$ cat src/rtl/store_buffer.sv
// Word-granular store buffer between the memory stage and a single-port data memory.
// Optional STB_COALESCE_EN: a store matching the youngest entry overwrites it in place.
module store_buffer #(
    parameter int DEPTH  = 4,
    parameter int DATA_W = 32,
    parameter int ADDR_W = 32
) (
    input  logic              clk,
    input  logic              reset,
    input  logic              cpu_we,
    input  logic              cpu_re,
    input  logic [ADDR_W-1:0] cpu_addr,
    input  logic [DATA_W-1:0] cpu_wdata,
    output logic [DATA_W-1:0] cpu_rdata,
    output logic              stall,
    output logic              empty,
    output logic              mem_we,
    output logic [ADDR_W-1:0] mem_addr,
    output logic [DATA_W-1:0] mem_wdata,
    input  logic [DATA_W-1:0] mem_rdata
);

    localparam int PW = $clog2(DEPTH);
    localparam int CW = PW + 1;

    logic [DEPTH-1:0]  r_valid;
    logic [ADDR_W-1:0] r_addr [DEPTH];
    logic [DATA_W-1:0] r_data [DEPTH];
    logic [PW-1:0]     r_head;
    logic [PW-1:0]     r_tail;
    logic [CW-1:0]     r_count;

    logic              w_full;
    logic              w_nonempty;
    logic              w_port_free;
    logic              w_drain;
    logic              w_coalesce;
    logic              w_accept;
    logic              w_fwd_hit;
    logic [DATA_W-1:0] w_fwd_data;
    logic [PW-1:0]     w_idx;

    assign w_full      = (r_count == CW'(DEPTH));
    assign w_nonempty  = (r_count != '0);
    // The memory port belongs to a load whenever one is present; otherwise the head drains.
    assign w_port_free = ~cpu_re & w_nonempty;
    assign w_drain     = w_port_free & ~reset;

`ifdef STB_COALESCE_EN
    logic [PW-1:0] w_youngest;
    assign w_youngest = r_tail - PW'(1);
    // A lone entry that is draining this cycle cannot absorb the store.
    assign w_coalesce = cpu_we & w_nonempty
                      & (r_addr[w_youngest][ADDR_W-1:2] == cpu_addr[ADDR_W-1:2])
                      & ~((r_count == CW'(1)) & ~cpu_re);
`else
    assign w_coalesce = 1'b0;
`endif

    // A store enters the buffer without needing the memory port, so loads never block it.
    assign w_accept = cpu_we & ~w_full & ~w_coalesce;
    assign stall    = cpu_we & w_full & ~w_coalesce;

    // Walk oldest to youngest so the last hit is the youngest matching store.
    always_comb begin
        w_fwd_hit  = 1'b0;
        w_fwd_data = '0;
        w_idx      = r_head;
        for (int i = 0; i < DEPTH; i++) begin
            w_idx = r_head + PW'(i);
            if (r_valid[w_idx] && (r_addr[w_idx][ADDR_W-1:2] == cpu_addr[ADDR_W-1:2])) begin
                w_fwd_hit  = 1'b1;
                w_fwd_data = r_data[w_idx];
            end
        end
    end

    assign cpu_rdata = w_fwd_hit ? w_fwd_data : mem_rdata;
    assign mem_we    = w_drain;
    assign mem_addr  = w_port_free ? r_addr[r_head] : cpu_addr;
    assign mem_wdata = r_data[r_head];
    assign empty     = ~w_nonempty;

    always_ff @(posedge clk) begin
        if (reset) begin
            r_valid <= '0;
            r_head  <= '0;
            r_tail  <= '0;
            r_count <= '0;
        end else begin
            if (w_drain) begin
                r_valid[r_head] <= 1'b0;
                r_head          <= r_head + PW'(1);
            end
            if (w_accept) begin
                r_valid[r_tail] <= 1'b1;
                r_tail          <= r_tail + PW'(1);
            end
            r_count <= r_count + CW'(w_accept) - CW'(w_drain);
        end
    end

    // Payload storage carries no reset; validity alone decides what is live.
    always_ff @(posedge clk) begin
        if (w_accept) begin
            r_addr[r_tail] <= cpu_addr;
            r_data[r_tail] <= cpu_wdata;
        end
`ifdef STB_COALESCE_EN
        if (w_coalesce) begin
            r_data[w_youngest] <= cpu_wdata;
        end
`endif
    end

endmodule

$ cat config.mk
export PLATFORM = ihp-sg13g2
export DESIGN_NAME = store_buffer
export DESIGN_NICKNAME = d
export VERILOG_FILES = /design/src/rtl/store_buffer.sv
export SDC_FILE = /design/constraint.sdc
export NUM_CORES = 1
export LEC_CHECK = 0
export ABC_AREA = 1
export BUFFER_PORTS_ARGS = -buffer_cell sg13g2_buf_4
export CAP_MARGIN = 20
export CELL_PAD_IN_SITES_DETAIL_PLACEMENT = 0
export CELL_PAD_IN_SITES_GLOBAL_PLACEMENT = 1
export CORE_ASPECT_RATIO = 0.9
export CORE_MARGIN = 20
export CORE_UTILIZATION = 38
export CTS_CLUSTER_SIZE = 7
export DETAILED_ROUTE_END_ITERATION = 16
export PLACE_DENSITY = 0.75
export SLEW_MARGIN = 0
export SYNTH_ARGS = -nofsm -noshare
export SYNTH_HDL_FRONTEND = slang
export SYNTH_SLANG_ARGS = --single-unit
$ cat constraint.sdc
create_clock -name clk -period 5.1 [get_ports clk]
set_input_delay 1.02 -clock clk [delete_from_list [all_inputs] [get_ports clk]]
set_output_delay 1.02 -clock clk [all_outputs]
set_load 0.05 [all_outputs]
# --- Word level (Yosys, flattened, before mapping) ---
# Memory sizes are Yosys's and may differ from the RTL's. A register that Yosys moved wholly into a read port is not among the register bits.
# Cells that the tools add are included.
# W data, S select, Z words.
classes:
  bitwise: 11
  add_sub_neg: 6
  muxes: 31
  magnitude_cmp: 7
  eq_ne: 5
  reduce_logical: 7
op_table:
  columns: ["op", "n"]
  rows:
  - ["$mux W32", 6]
  - ["$eq A30 B30 Y1", 4]
  - ["$lt A2 B3 Y1 const B", 5]
  - ["$mux W1", 12]
  - ["$mux W4", 3]
  - ["$bmux W1 S2", 4]
  - ["$mux W2", 4]
  - ["$logic_and A1 B1 Y1", 6]
  - ["$add A2 B1 Y2 const B", 2]
  - ["$add A2 B2 Y2 const B", 2]
  - ["$and A1 B1 Y1", 4]
  - ["$and A4 B4 Y4", 1]
  - ["$demux W1 S2", 2]
  - ["$ge A2 B1 Y1 const B", 2]
  - ["$not A1 Y1", 4]
  - ["$not A4 Y4", 1]
  - ["$or A4 B4 Y4", 1]
  - ["$add A3 B1 Y3", 1]
  - ["$eq A3 B3 Y1 const B", 1]
  - ["$reduce_bool A3 Y1", 1]
  - ["$sub A3 B1 Y3", 1]
totals:
  wordCells: 73
  input_bits: 100
  regBits: 11
  mem_count: 2
  ram_bits: 256
  output_inout_bits: 99
memory_table:
  columns: ["name", "words", "word_bits", "rd", "rd_ports_with_merged_regs", "write_ports", "line_no", "rtl"]
  rows:
  - ["r_addr", 4, 32, 4, 1, 1, "27", "logic [ADDR_W-1:0] r_addr [DEPTH];"]
  - ["r_data", 4, 32, 4, 1, 1, "28", "logic [DATA_W-1:0] r_data [DEPTH];"]

# --- Logic depth before layout (Yosys ltp) ---
# Gate-level depths: netlist of run 1.
logic_depth:
  depth_word: 10
  mapped_depth: 23
  depth_no_buf: 18

# --- Worst setup path before layout of run 1 ---
# Ideal clock, no wire load.
synth_path:
  path_type: "input port to output port"
  startpoint: "input port cpu_addr[13]"
  endpoint: "output port cpu_rdata[31]"
  stages: 16
  arrival_ns: 2.229
  t_required_ns: 4.080
  setup_slack_ns: 1.851
  path_cell_list: "buf_1 > inv_1 > nand3_1 > nand2_1 > inv_1 > nor2_1 > nand2_2 > inv_1 > nand2_1 > nor2_2 > nand2_2 > buf_8 > nand3_1 > nand2_1 > nand2_1 > nand2_1"
synth_via:
  elab_chain_len: 7
  word_cells_on_any_way: 17
synth_lines:
  columns: ["item", "line_no", "rtl"]
  rows:
  - ["start, declared", "12", "input logic [ADDR_W-1:0] cpu_addr,"]
  - ["$eq A30 B30 Y1", "71", "if (r_valid[w_idx] && (r_addr[w_idx][ADDR_W-1:2] == cpu_addr[ADDR_W-1:2])) begin"]
  - ["$logic_and A1 B1 Y1", "71", null]
  - ["$mux W32 or $mux W1 (tied branches) (4 in a row)", "71", null]
  - ["$mux W32 *", "78", "assign cpu_rdata = w_fwd_hit ? w_fwd_data : mem_rdata;"]
  - ["end, declared", "14", "output logic [DATA_W-1:0] cpu_rdata,"]
# Every way passes the cells marked *; elsewhere a longest branch is shown, timed or not.

# --- Worst setup path in the final report of run 1 ---
layout_path:
  startpoint: "register r_head[1]"
  endpoint: "output port cpu_rdata[0]"
layout_via:
  elab_chain_len: 8
  word_cells_on_any_way: 29
layout_lines:
  columns: ["item", "line_no", "rtl"]
  rows:
  - ["start, declared", "29", "logic [PW-1:0] r_head;"]
  - ["start signal, assigned", "93", "r_head <= r_head + PW'(1);"]
  - ["$add A2 B1 Y2 or $bmux W1 S2 (tied branches)", "70, 71", null]
  - ["$mem_v2 Z4 W32, or another cell as far along", null, null]
  - ["$eq A30 B30 Y1, or another cell as far along", "71", null]
  - ["$logic_and A1 B1 Y1, or another cell as far along", "71", null]
  - ["$mux W32 or $mux W1 (tied branches) (3 in a row)", "71", null]
  - ["$mux W32 *", "78", null]
# Every way passes the cells marked *; elsewhere a longest branch is shown, timed or not. The select of a mux whose other input is x is not followed.

==> results of run 1 <==
==> cell type report <==
class	count	area, um^2
clock inverters	1	10.9
multi-input cells	2967	25300
clock buffers	49	2220
flip-flops and latches	269	13200
tie cells	269	1950
repair buffers	538	5390
inverters	234	1380
fillers	7628	66300
==> state kept, by name, summed over array words and instances (netlist names), named ones only <==
signal and count:
r_addr 128, r_data 128, r_valid 4, r_count 3, r_head 2, r_tail 2
==> worst min-delay path, delay by kind of cell, from the launching register on <==
| kind | cells | cell delay [ns] |
|---|---|---|
| DFF | 1 | 0.17 |
| and+or+nand+nor | 1 | 0.04 |
| AOI/OAI and AO/OA | 1 | 0.04 |
==> kinds of logic (layout without fill, tap and decap cells) <==
kind of cell           count (synthesis)  in the layout  share of synthesized area [%]
XOR/XNOR                              60             60                           1.96
flip-flops                           269            269                           29.6
other                                  1            269                         0.0163
AO/OA/AOI/OAI                        674            674                           14.1
AND/OR/NAND/NOR                     2233           2233                           40.9
buffers and inverters                518            822                           13.5
==> power by group through the flow <==
stage               combinational, uW  sequential [uW]  clock, uW
floorplan                        2980             4210          0
global placement                 3860             4470          0
detailed placement               3900             4460          0
CTS                              3910             4440       2130
global route                     4360             4530       2200
finish                           3960             4440       2110
==> synth_stat cells (2+ instances only) <==
cell,count
sg13g2_nand2_1,1175
sg13g2_o21ai_1,423
sg13g2_nor2_1,336
sg13g2_dfrbpq_1,269
sg13g2_inv_1,222
sg13g2_nand2_2,197
sg13g2_a21oi_1,175
sg13g2_nand3_1,172
sg13g2_buf_1,146
sg13g2_a22oi_1,74
sg13g2_nor3_1,71
sg13g2_nand2b_1,70
sg13g2_buf_8,65
sg13g2_nor2b_1,65
sg13g2_xnor2_1,60
sg13g2_and2_1,48
sg13g2_nor2_2,37
sg13g2_buf_16,36
sg13g2_nor2b_2,30
sg13g2_buf_2,29
sg13g2_nor3_2,18
sg13g2_nand4_1,11
sg13g2_buf_4,8
sg13g2_inv_2,5
sg13g2_inv_4,3
sg13g2_inv_16,2
sg13g2_inv_8,2
sg13g2_nand3b_1,2
==> per-layer routing <==
metal | up-vias | wire, um | track usage, %
Metal5 | - | 61 | 0
Metal4 | 6 | 3960 | 0.110
Metal3 | 525 | 58800 | 18.8
Metal2 | 11403 | 58900 | 24.1
Metal1 | 12984 | - | -
==> path summary, 6_finish.rpt <==
kind / start / end / slack [ns] / depth (start not counted)
worst min-delay path: r_addr[0][1] / r_addr[0][1] / 0.29 / 2
worst max-delay path: r_head[1] / cpu_rdata[0] / 0.57 / 20
worst max register to register: r_count[0] / r_addr[2][28] / 3.03 / 10
worst min register to register: r_addr[0][1] / r_addr[0][1] / 0.29 / 2
==> through the flow <==
stage          setup WS [ns]  std cells  hold WS (ns)  cell area [um^2]  utilization [%]
2_1_floorplan           1.85       4023         0.268             46500                -
3_3_place_gp           0.892       4277         0.278             47200             40.8
3_5_place_dp           0.883       4277         0.283             47200             40.8
4_1_cts                0.527       4327         0.290             49500             42.7
5_1_grt                0.230       4327         0.300             49500             42.7
6_report               0.567       4327         0.289             49500             42.7
==> reports/results.md, run 1 <==
| Quantity | Reported | Unit |
|---|---|---|
| Status | finished clean | - |
| Leakage power | 4.34 | uW |
| Maximum number of buffers from clock root to sink | 3 | - |
| Synthesized netlist cell count | 3755 | - |
| Estimated wirelength of the detail-placed design | 102000 | um |
| Number of global-route vias before repair | 24467 | - |
| Residual DRC count | 0 | - |
| Arr. time, crit path | 3.51 | ns |
| CTS tree | done | - |
| Number of buffers and inverters on the critical path | 6 | - |
| Internal Pwr Total | 6650 | uW |
| Leading cell type in the layout, fill and taps excluded | sg13g2_nand2_1 | - |
| Data required time of the worst path | 4.08 | ns |
| Chain of cells forming the critical path | buf_2 > nor2_2 > buf_1 > buf_1 > nand2_1 > o21ai_1 > nor2_1 > xnor2_1 > nand2_1 > nor2_1 > nand2_1 > nor2_2 > nand2_2 > buf_1 > buf_1 > nor2b_1 > nand2_1 > nand2_1 > nand2_1 > buf_4 | - |
| Count of buffers added by post-CTS timing repair for setup | 0 | - |
| Overflow left after global routing | 0 | - |
| Post-Syn Area per Cell | 11.9 | um^2 |
| RSZ-0062 raised after global routing | no | - |
| Floorplan die area | 0.146 | mm^2 |
| CORE AREA | 0.116 | mm^2 |
| Final critical delay including setup and external delays | 4.53 | ns |
| Netlist cell types | 32 | - |
| Clk Latency, worst-skew pair | 0.29 | ns |
| Class of the most critical setup path | flop to output port | - |
| Max-fanout violation count | 0 | - |
| Initial Utilization | 38.4 | % |
| Antenna diode count | 0 | - |
| Clk Tree Root Cell | sg13g2_buf_16 | - |
| Final slew viol count | 0 | - |
| Portion of total power attributed to combinational logic | 37.6 | % |
| Wire length of the first global-routing pass | 179000 | um |
| Share of power burned in the clock network | 20.1 | % |
| Clock Skew | 0.0203 | ns |
| Share of power burned in registers | 42.3 | % |
| FF+latch count, synth | 269 | - |
| Worst setup SP type | flop | - |
| Clock buffer count from CTS | 48 | - |
| Quantity of hold-fixing buffers added after cts | 0 | - |
| Synth-to-layout area growth | 11.1 | % |
| Yosys synthesis warning count | 1 | - |
| Top cell type by total area after synthesis | sg13g2_dfrbpq_1 | - |
| Sum of routed wire length over all layers | 122000 | um |
| Iteration count of the initial detailed-routing pass | 5 | - |
| H-tree depth | 3 | - |
| Number of routed nets with antenna violations | 0 | - |
| Number of tap cells added at floorplan | 0 | - |
| Top area cells in the synthesized netlist | sg13g2_dfrbpq_1 30%, sg13g2_nand2_1 19%, sg13g2_o21ai_1 8.6% | - |
| Boundary pin count | 199 | - |
| Average routed wire per standard cell | 28.1 | um |
| PD cells | 212 | mW/mm^2 |
| Ratio of cells with drive above 1 in the final layout | 12.8 | % |
| Nets | 4427 | - |
| Clock sink count | 269 | - |
| Number of max-cap violations | 0 | - |
| Most frequent cell on the critical path | sg13g2_nand2_1 | - |
| Fraction of synthesized cell area taken by the top area cell type | 29.6 | % |
| Largest fanout on the critical path | 8 | - |
| Kind of capture point of the worst setup path | output port | - |
| Total Negative Setup Slacks | 0 | ns |
| Routed vias/inst | 5.76 | - |
| Hold Crit Class | flop to flop | - |
| Count of final hold-check violations | 0 | - |
| IR Drop Worst-Case VDD | 14000 | uV |
| Largest net degree at the start of global routing | 9 | - |
| Total global-route track usage | 10.6 | % |
| Detailed Route Iter0 Violations | 1376 | - |
| Count of endpoints failing setup in the final report | 0 | - |
| FP Rows | 85 | - |
| Proportion of total power due to net switching | 36.7 | % |
| Dominant synthesized flop cell | sg13g2_dfrbpq_1 | - |
| Gpl congestion | 0.561 | - |
| Post_cts resized | 0 | - |
| Slew of the pin with the lowest slew margin | 0.646 | ns |
| Switching pwr | 3860 | uW |
| Post-Synthesis Cell Area | 0.0445 | mm^2 |
| Antenna violations before repair | 0 | - |
| Highest clock rate | 0.221 | GHz |
| Max_slew headroom | 74.3 | % |
| Final Cycle Share | 88.9 | % |
| Peak per-stage delay on the critical path | 0.29 | ns |
| Sequential fraction of the synthesis area | 29.6 | % |
| Count of port buffers added during placement | 198 | - |
| Most used cells in the layout excluding fill and tap cells | 1175 x sg13g2_nand2_1, 423 x sg13g2_o21ai_1, 336 x sg13g2_nor2_1 | - |
| Clock slew seen by the registers of the worst setup and hold paths | 0.03 | ns |
| Power consumption | 10500 | uW |
| Vertical die dimension | 365 | um |
| Count of vias placed by the detailed router | 24918 | - |
| Delay-heaviest family, CP | simple AND/OR/NAND/NOR gates | - |
| Width of the die | 401 | um |
| Critical Path Slowest Stage Cell | sg13g2_dfrbpq_1 | - |
Note: power is estimated with default switching activity, not from simulation.
==> run 2, diff against run 1 <==
- ABC_AREA: 1 -> not set
- GPL_TIMING_DRIVEN: not set -> 1
- PLACE_DENSITY: 0.75 -> 0.71
==> run 2 against run 1 <==
Effect of this change: die area decreased by 14%; clock power about the same; sequential share of layout area increased by 3.8 points; critical path type unchanged; critical endpoint is now cpu_rdata[25]; largest cell class unchanged.
==> reports/results.md, run 2 <==
| Quantity | Reported | Unit |
|---|---|---|
| Number of routed nets with antenna violations | 0 | - |
| Maximum number of buffers from clock root to sink | 3 | - |
| Vertical die dimension | 338 | um |
| Arr. time, crit path | 3.57 | ns |
| Final slew viol count | 0 | - |
| Count of port buffers added during placement | 198 | - |
| Top cells by instance count after synthesis | 364 x sg13g2_mux2_1, 269 x sg13g2_dfrbpq_1, 175 x sg13g2_buf_1 | - |
| Slew of the pin with the lowest slew margin | 0.497 | ns |
| Number of global-route vias before repair | 17077 | - |
| Clk Tree Root Cell | sg13g2_buf_16 | - |
| Detailed Route Iter0 Violations | 939 | - |
| Status | finished clean | - |
| Kind of capture point of the worst setup path | output port | - |
| Worst setup startpoint | r_head[0] | - |
| Share of power burned in registers | 43.5 | % |
| Largest net degree at the start of global routing | 9 | - |
| Number of max-cap violations | 0 | - |
| Final Cycle Share | 90.1 | % |
| Post_cts resized | 0 | - |
| Clock Skew | 0.0130 | ns |
| Portion of total power attributed to combinational logic | 34.3 | % |
| IR Drop Worst-Case VDD | 4060 | uV |
| Post-Syn Area per Cell | 18.9 | um^2 |
| Boundary pin count | 199 | - |
| Dominant synthesized flop cell | sg13g2_dfrbpq_1 | - |
| Wire length of the first global-routing pass | 134000 | um |
| Sum of routed wire length over all layers | 91900 | um |
| Iteration count of the initial detailed-routing pass | 5 | - |
| Share of power burned in the clock network | 22.2 | % |
| Startpoint of the worst register-to-register path | r_count[0] | - |
| Nets | 2575 | - |
| Worst hold slack across all endpoints | 0.310 | ns |
| Leading cell type in the layout, fill and taps excluded | sg13g2_mux2_1 | - |
| Hold Crit Class | flop to flop | - |
| Count of buffers added by post-CTS timing repair for setup | 0 | - |
| Antenna diode count | 0 | - |
| Max_slew headroom | 80.2 | % |
| RSZ-0062 raised after global routing | no | - |
| Ratio of cells with drive above 1 in the final layout | 11.1 | % |
| FP Rows | 78 | - |
| FF+latch count, synth | 269 | - |
| CORE AREA | 0.0975 | mm^2 |
| Count of endpoints failing setup in the final report | 0 | - |
| Initial Utilization | 38.5 | % |
| Internal Pwr Total | 6700 | uW |
| Global-route layer with the greatest usage | Metal2 | - |
| Class of the most critical setup path | flop to output port | - |
| Clock buffer count from CTS | 48 | - |
| Most numerous cell in the Yosys netlist | sg13g2_mux2_1 | - |
| Grt Metal2 use | 23.6 | % |
| Worst setup SP type | flop | - |
| Overflow left after global routing | 0 | - |
| Clock sink count | 269 | - |
| Highest clock rate | 0.218 | GHz |
| Largest registers | r_addr (128), r_data (128), r_valid (4) | - |
| H-tree depth | 3 | - |
| Netlist cell types | 33 | - |
| Floorplan die area | 0.125 | mm^2 |
| Hold wc startpoint | r_addr[3][5] | - |
| Top area cells in the synthesized netlist | sg13g2_dfrbpq_1 35%, sg13g2_mux2_1 18%, sg13g2_mux4_1 14% | - |
| Metal3 usage in global routing | 14.5 | % |
| Quantity of hold-fixing buffers added after cts | 0 | - |
| Clock slew seen by the registers of the worst setup and hold paths | 0.02 | ns |
| Sequential fraction of the synthesis area | 35.2 | % |
| Residual DRC count | 0 | - |
| Fraction of Metal4 tracks used by global routing | 0.263 | % |
| Total Negative Setup Slacks | 0 | ns |
| Fraction of synthesized cell area taken by the top area cell type | 35.2 | % |
| Max-fanout violation count | 0 | - |
| Clk Latency, worst-skew pair | 0.29 | ns |
| CTS tree | done | - |
| Most used cells in the layout excluding fill and tap cells | 364 x sg13g2_mux2_1, 269 x sg13g2_dfrbpq_1, 269 x sg13g2_tiehi | - |
| Final critical delay including setup and external delays | 4.59 | ns |
| Average routed wire per standard cell | 37.1 | um |
| Count of final hold-check violations | 0 | - |
| Non-filler instance count after layout | 2475 | - |
| Data required time of the worst path | 4.08 | ns |
| Leakage power | 3.66 | uW |
| Synthesized netlist cell count | 1988 | - |
| Estimated wirelength of the detail-placed design | 74800 | um |
| Post-Synthesis Cell Area | 0.0375 | mm^2 |
| Routed vias/inst | 6.75 | - |
| Number of tap cells added at floorplan | 0 | - |
| Top cell type by total area after synthesis | sg13g2_dfrbpq_1 | - |
| Number of placed cells counting well taps | 2423 | - |
| Largest fanout on the critical path | 8 | - |
| Width of the die | 371 | um |
| Gpl congestion | 0.581 | - |
| PD cells | 219 | mW/mm^2 |
| Synth-to-layout area growth | 15.3 | % |
| Total global-route track usage | 9.35 | % |
| Proportion of total power due to net switching | 29.2 | % |
| Count of vias placed by the detailed router | 16695 | - |
| Switching pwr | 2770 | uW |
| Antenna violations before repair | 1 | - |
| Yosys synthesis warning count | 1 | - |
==> run 2: power by group through the flow <==
stage                     Combinational, uW  Clock (uW)  Sequential (uW)
after floorplan                        2650           0             3870
after global placement                 3220           0             4090
after detailed placement               3220           0             4130
after CTS                              3240        2130             4110
after global routing                   3460        2210             4180
final                                  3250        2100             4120
==> run 2: cell families after synthesis <==
group | count (synthesis) | synth area share [%]
mux | 498 | 31.2
compound gates | 345 | 9.63
other cells | 1 | 0.0194
buf+inv | 358 | 9.68
xor+xnor | 101 | 3.91
flops | 269 | 35.2
simple gates | 416 | 10.4
==> run 2: final cells by class <==
cell class              count  area, um^2
flip-flops and latches    269       13200
repair buffers            459        4810
inverters                  68         381
clock inverters             1        10.9
multi-input cells        1360       20700
fillers                  5759       54300
tie cells                 269        1950
clock buffers              49        2220
==> run 2: path summary, 6_finish.rpt <==
path | end | slack, ns | depth (start not counted)
setup / recovery | cpu_rdata[25] | 0.51 | 15
hold / removal | r_addr[3][5] | 0.31 | 2
setup reg to reg | r_addr[0][19] | 2.85 | 7
hold reg to reg | r_addr[3][5] | 0.31 | 2
==> run 2: layer usage <==
layer / vias to the layer above / routed length (um)
Metal2: 7888 / 49000
Metal5: - / 60
Metal1: 8290 / -
Metal4: 11 / 3620
Metal3: 506 / 39200
==> run 2: worst max-delay path, stage by stage, from the launching register on <==
cell             delay [ns]
sg13g2_dfrbpq_1        0.32
sg13g2_buf_1           0.16
sg13g2_buf_1           0.18
sg13g2_buf_1           0.24
sg13g2_mux2_1          0.25
sg13g2_inv_1           0.10
sg13g2_a21oi_1         0.11
sg13g2_xnor2_1         0.21
sg13g2_nand4_1         0.34
sg13g2_nor4_2          0.42
sg13g2_buf_1           0.23
sg13g2_buf_1           0.20
sg13g2_buf_1           0.17
sg13g2_a22oi_1         0.12
sg13g2_a21o_1          0.13
sg13g2_buf_4           0.11
==> run 2: stage by stage <==
stage	power, uW	setup slack [ns]	util (%)	cell area, um^2
2_1_floorplan	6520	1.47	-	39400
3_3_place_gp	7310	0.599	42.0	41000
3_5_place_dp	7360	0.440	42.0	41000
4_1_cts	9480	0.236	44.3	43200
5_1_grt	9850	0.206	44.3	43200
6_report	9470	0.505	44.3	43200
==> run 3, diff against run 2 <==
--- a/config.mk
+++ b/config.mk
@@ -22 +22,2 @@
 export SYNTH_SLANG_ARGS = --single-unit
+export TNS_END_PERCENT = 100
==> constraint.sdc (replaced) <==
create_clock -name clk -period 5.1 [get_ports clk]
set_input_delay 0.51 -clock clk [delete_from_list [all_inputs] [get_ports clk]]
set_output_delay 0.51 -clock clk [all_outputs]
set_load 0.05 [all_outputs]
==> run 3 against run 2 <==
Effect of this change: power shrank 0.45%; combinational power shrank 2%; routed wire length is essentially flat; non-clock buffer count shrank 16; clock skew shrank 0.0023 ns; register-to-register slack lost 0.18 ns; final area shrank 0.34%; largest cell class unchanged; via count grew 0.14%; sequential share of layout area grew 0.10 points; fmax grew 5.1%; critical path depth shrank 1; highest routed layer unchanged; sequential power is essentially flat.
==> reports/results.md, run 3 (same netlist as run 2, synthesis figures left out) <==
| Quantity | Reported | Unit |
|---|---|---|
| Synth-to-layout area growth | 14.9 | % |
| Leakage power | 3.67 | uW |
| Most used cells in the layout excluding fill and tap cells | 364 x sg13g2_mux2_1, 269 x sg13g2_dfrbpq_1, 269 x sg13g2_tiehi | - |
| Clk Tree Root Cell | sg13g2_buf_16 | - |
| Nets | 2559 | - |
| Ratio of cells with drive above 1 in the final layout | 10.7 | % |
| Largest registers | r_addr (128), r_data (128), r_valid (4) | - |
| Initial Utilization | 38.5 | % |
| Count of final hold-check violations | 0 | - |
| Average routed wire per standard cell | 37.4 | um |
| Final Cycle Share | 85.7 | % |
| Width of the die | 371 | um |
| Leading cell type in the layout, fill and taps excluded | sg13g2_mux2_1 | - |
| Boundary pin count | 199 | - |
| Estimated wirelength of the detail-placed design | 74900 | um |
| RSZ-0062 raised after global routing | no | - |
| Antenna diode count | 0 | - |
| Residual DRC count | 0 | - |
| Final slew viol count | 0 | - |
| PD cells | 219 | mW/mm^2 |
| Post_cts resized | 0 | - |
| Highest clock rate | 0.229 | GHz |
| Clock buffer count from CTS | 48 | - |
| Worst hold slack across all endpoints | 0.313 | ns |
| Kind of capture point of the worst setup path | output port | - |
| Maximum number of buffers from clock root to sink | 3 | - |
| Clock slew seen by the registers of the worst setup and hold paths | 0.02 | ns |
| Number of global-route vias before repair | 17358 | - |
| FP Rows | 78 | - |
| Status | finished clean | - |
| Hold Crit Class | flop to flop | - |
| Number of tap cells added at floorplan | 0 | - |
| Quantity of hold-fixing buffers added after cts | 0 | - |
| CORE AREA | 0.0975 | mm^2 |
| Max-fanout violation count | 0 | - |
| Max_slew headroom | 73.0 | % |
| Vertical die dimension | 338 | um |
| Iteration count of the initial detailed-routing pass | 4 | - |
| Clock sink count | 269 | - |
| Count of endpoints failing setup in the final report | 0 | - |
| Class of the most critical setup path | flop to output port | - |
| Wire length on Metal4 | 4020 | um |
| Clk Latency, worst-skew pair | 0.28 | ns |
| Final critical delay including setup and external delays | 4.37 | ns |
| Overflow left after global routing | 0 | - |
| Routed length on Metal2 | 48700 | um |
| Count of port buffers added during placement | 198 | - |
| Antenna violations before repair | 0 | - |
| Floorplan die area | 0.125 | mm^2 |
| Count of buffers added by post-CTS timing repair for setup | 0 | - |
| Routed vias/inst | 6.80 | - |
| Detailed Route Iter0 Violations | 949 | - |
| Count of vias placed by the detailed router | 16719 | - |
| Slew of the pin with the lowest slew margin | 0.678 | ns |
| Clock Skew | 0.0107 | ns |
| Number of routed nets with antenna violations | 0 | - |
| Total Negative Setup Slacks | 0 | ns |
| Worst setup SP type | flop | - |
| CTS tree | done | - |
| Arr. time, crit path | 3.86 | ns |
| Total global-route track usage | 9.41 | % |
| Number of max-cap violations | 0 | - |
| IR Drop Worst-Case VDD | 4720 | uV |
| Data required time of the worst path | 4.59 | ns |
| Metal3 routed wirelength | 39200 | um |
| Sum of routed wire length over all layers | 92000 | um |
| Wire length of the first global-routing pass | 136000 | um |
| Power consumption | 9430 | uW |
| Largest fanout on the critical path | 8 | - |
| Gpl congestion | 0.558 | - |
| Largest net degree at the start of global routing | 9 | - |
| H-tree depth | 3 | - |
==> run 3: where the power goes <==
part	switching, uW	internal [uW]
sequential	470	3670
combinational	1560	1630
clock	694	1400
total	2730	6700
==> run 3: layout make-up <==
type                            instances  area (um^2)
Tie cell                              269         1950
Timing Repair Buffer                  443         4660
Fill cell                            5793        54400
Multi-Input combinational cell       1360        20700
Clock buffer                           49         2220
Inverter                               68          381
Clock inverter                          1         10.9
Sequential cell                       269        13200
==> run 3: worst paths after layout <==
check / startpoint / to / slack, ns / cells after the start
worst min-delay path: r_addr[3][21] / r_addr[3][21] / 0.31 / 2
worst max-delay path: r_head[0] / cpu_rdata[11] / 0.73 / 14
worst max register to register: r_count[0] / r_addr[0][31] / 2.67 / 8
worst min register to register: r_addr[3][21] / r_addr[3][21] / 0.31 / 2
==> run 3: worst max-delay path: stages, from the launching register on <==
cell and delay [ns]:
sg13g2_dfrbpq_1 0.36, sg13g2_buf_1 0.25, sg13g2_buf_1 0.22, sg13g2_buf_1 0.26, sg13g2_mux2_1 0.24, sg13g2_a221oi_1 0.22, sg13g2_a22oi_1 0.12, sg13g2_nor4_1 0.58
sg13g2_nand3_1 0.47, sg13g2_buf_1 0.23, sg13g2_buf_1 0.18, sg13g2_nand4_1 0.09, sg13g2_a22oi_1 0.12, sg13g2_a21o_1 0.14, sg13g2_buf_4 0.10
==> run 3: metal layers <==
metal | vias up | share of wire (%) | track usage, %
Metal1 | 8265 | - | -
Metal2 | 7937 | 53 | 23.7
Metal3 | 511 | 43 | 14.7
Metal4 | 6 | 4.4 | 0.310
Metal5 | - | 0.047 | 0
==> run 3: metrics by stage <==
stage	instances	area [um^2]	worst slack [ns]	util, %
2_1_floorplan	2256	39400	2.49	-
3_3_place_gp	2409	40900	1.16	41.9
3_5_place_dp	2409	40900	1.07	41.9
4_1_cts	2459	43100	0.725	44.2
5_1_grt	2459	43100	0.430	44.2
6_report	2459	43100	0.728	44.2
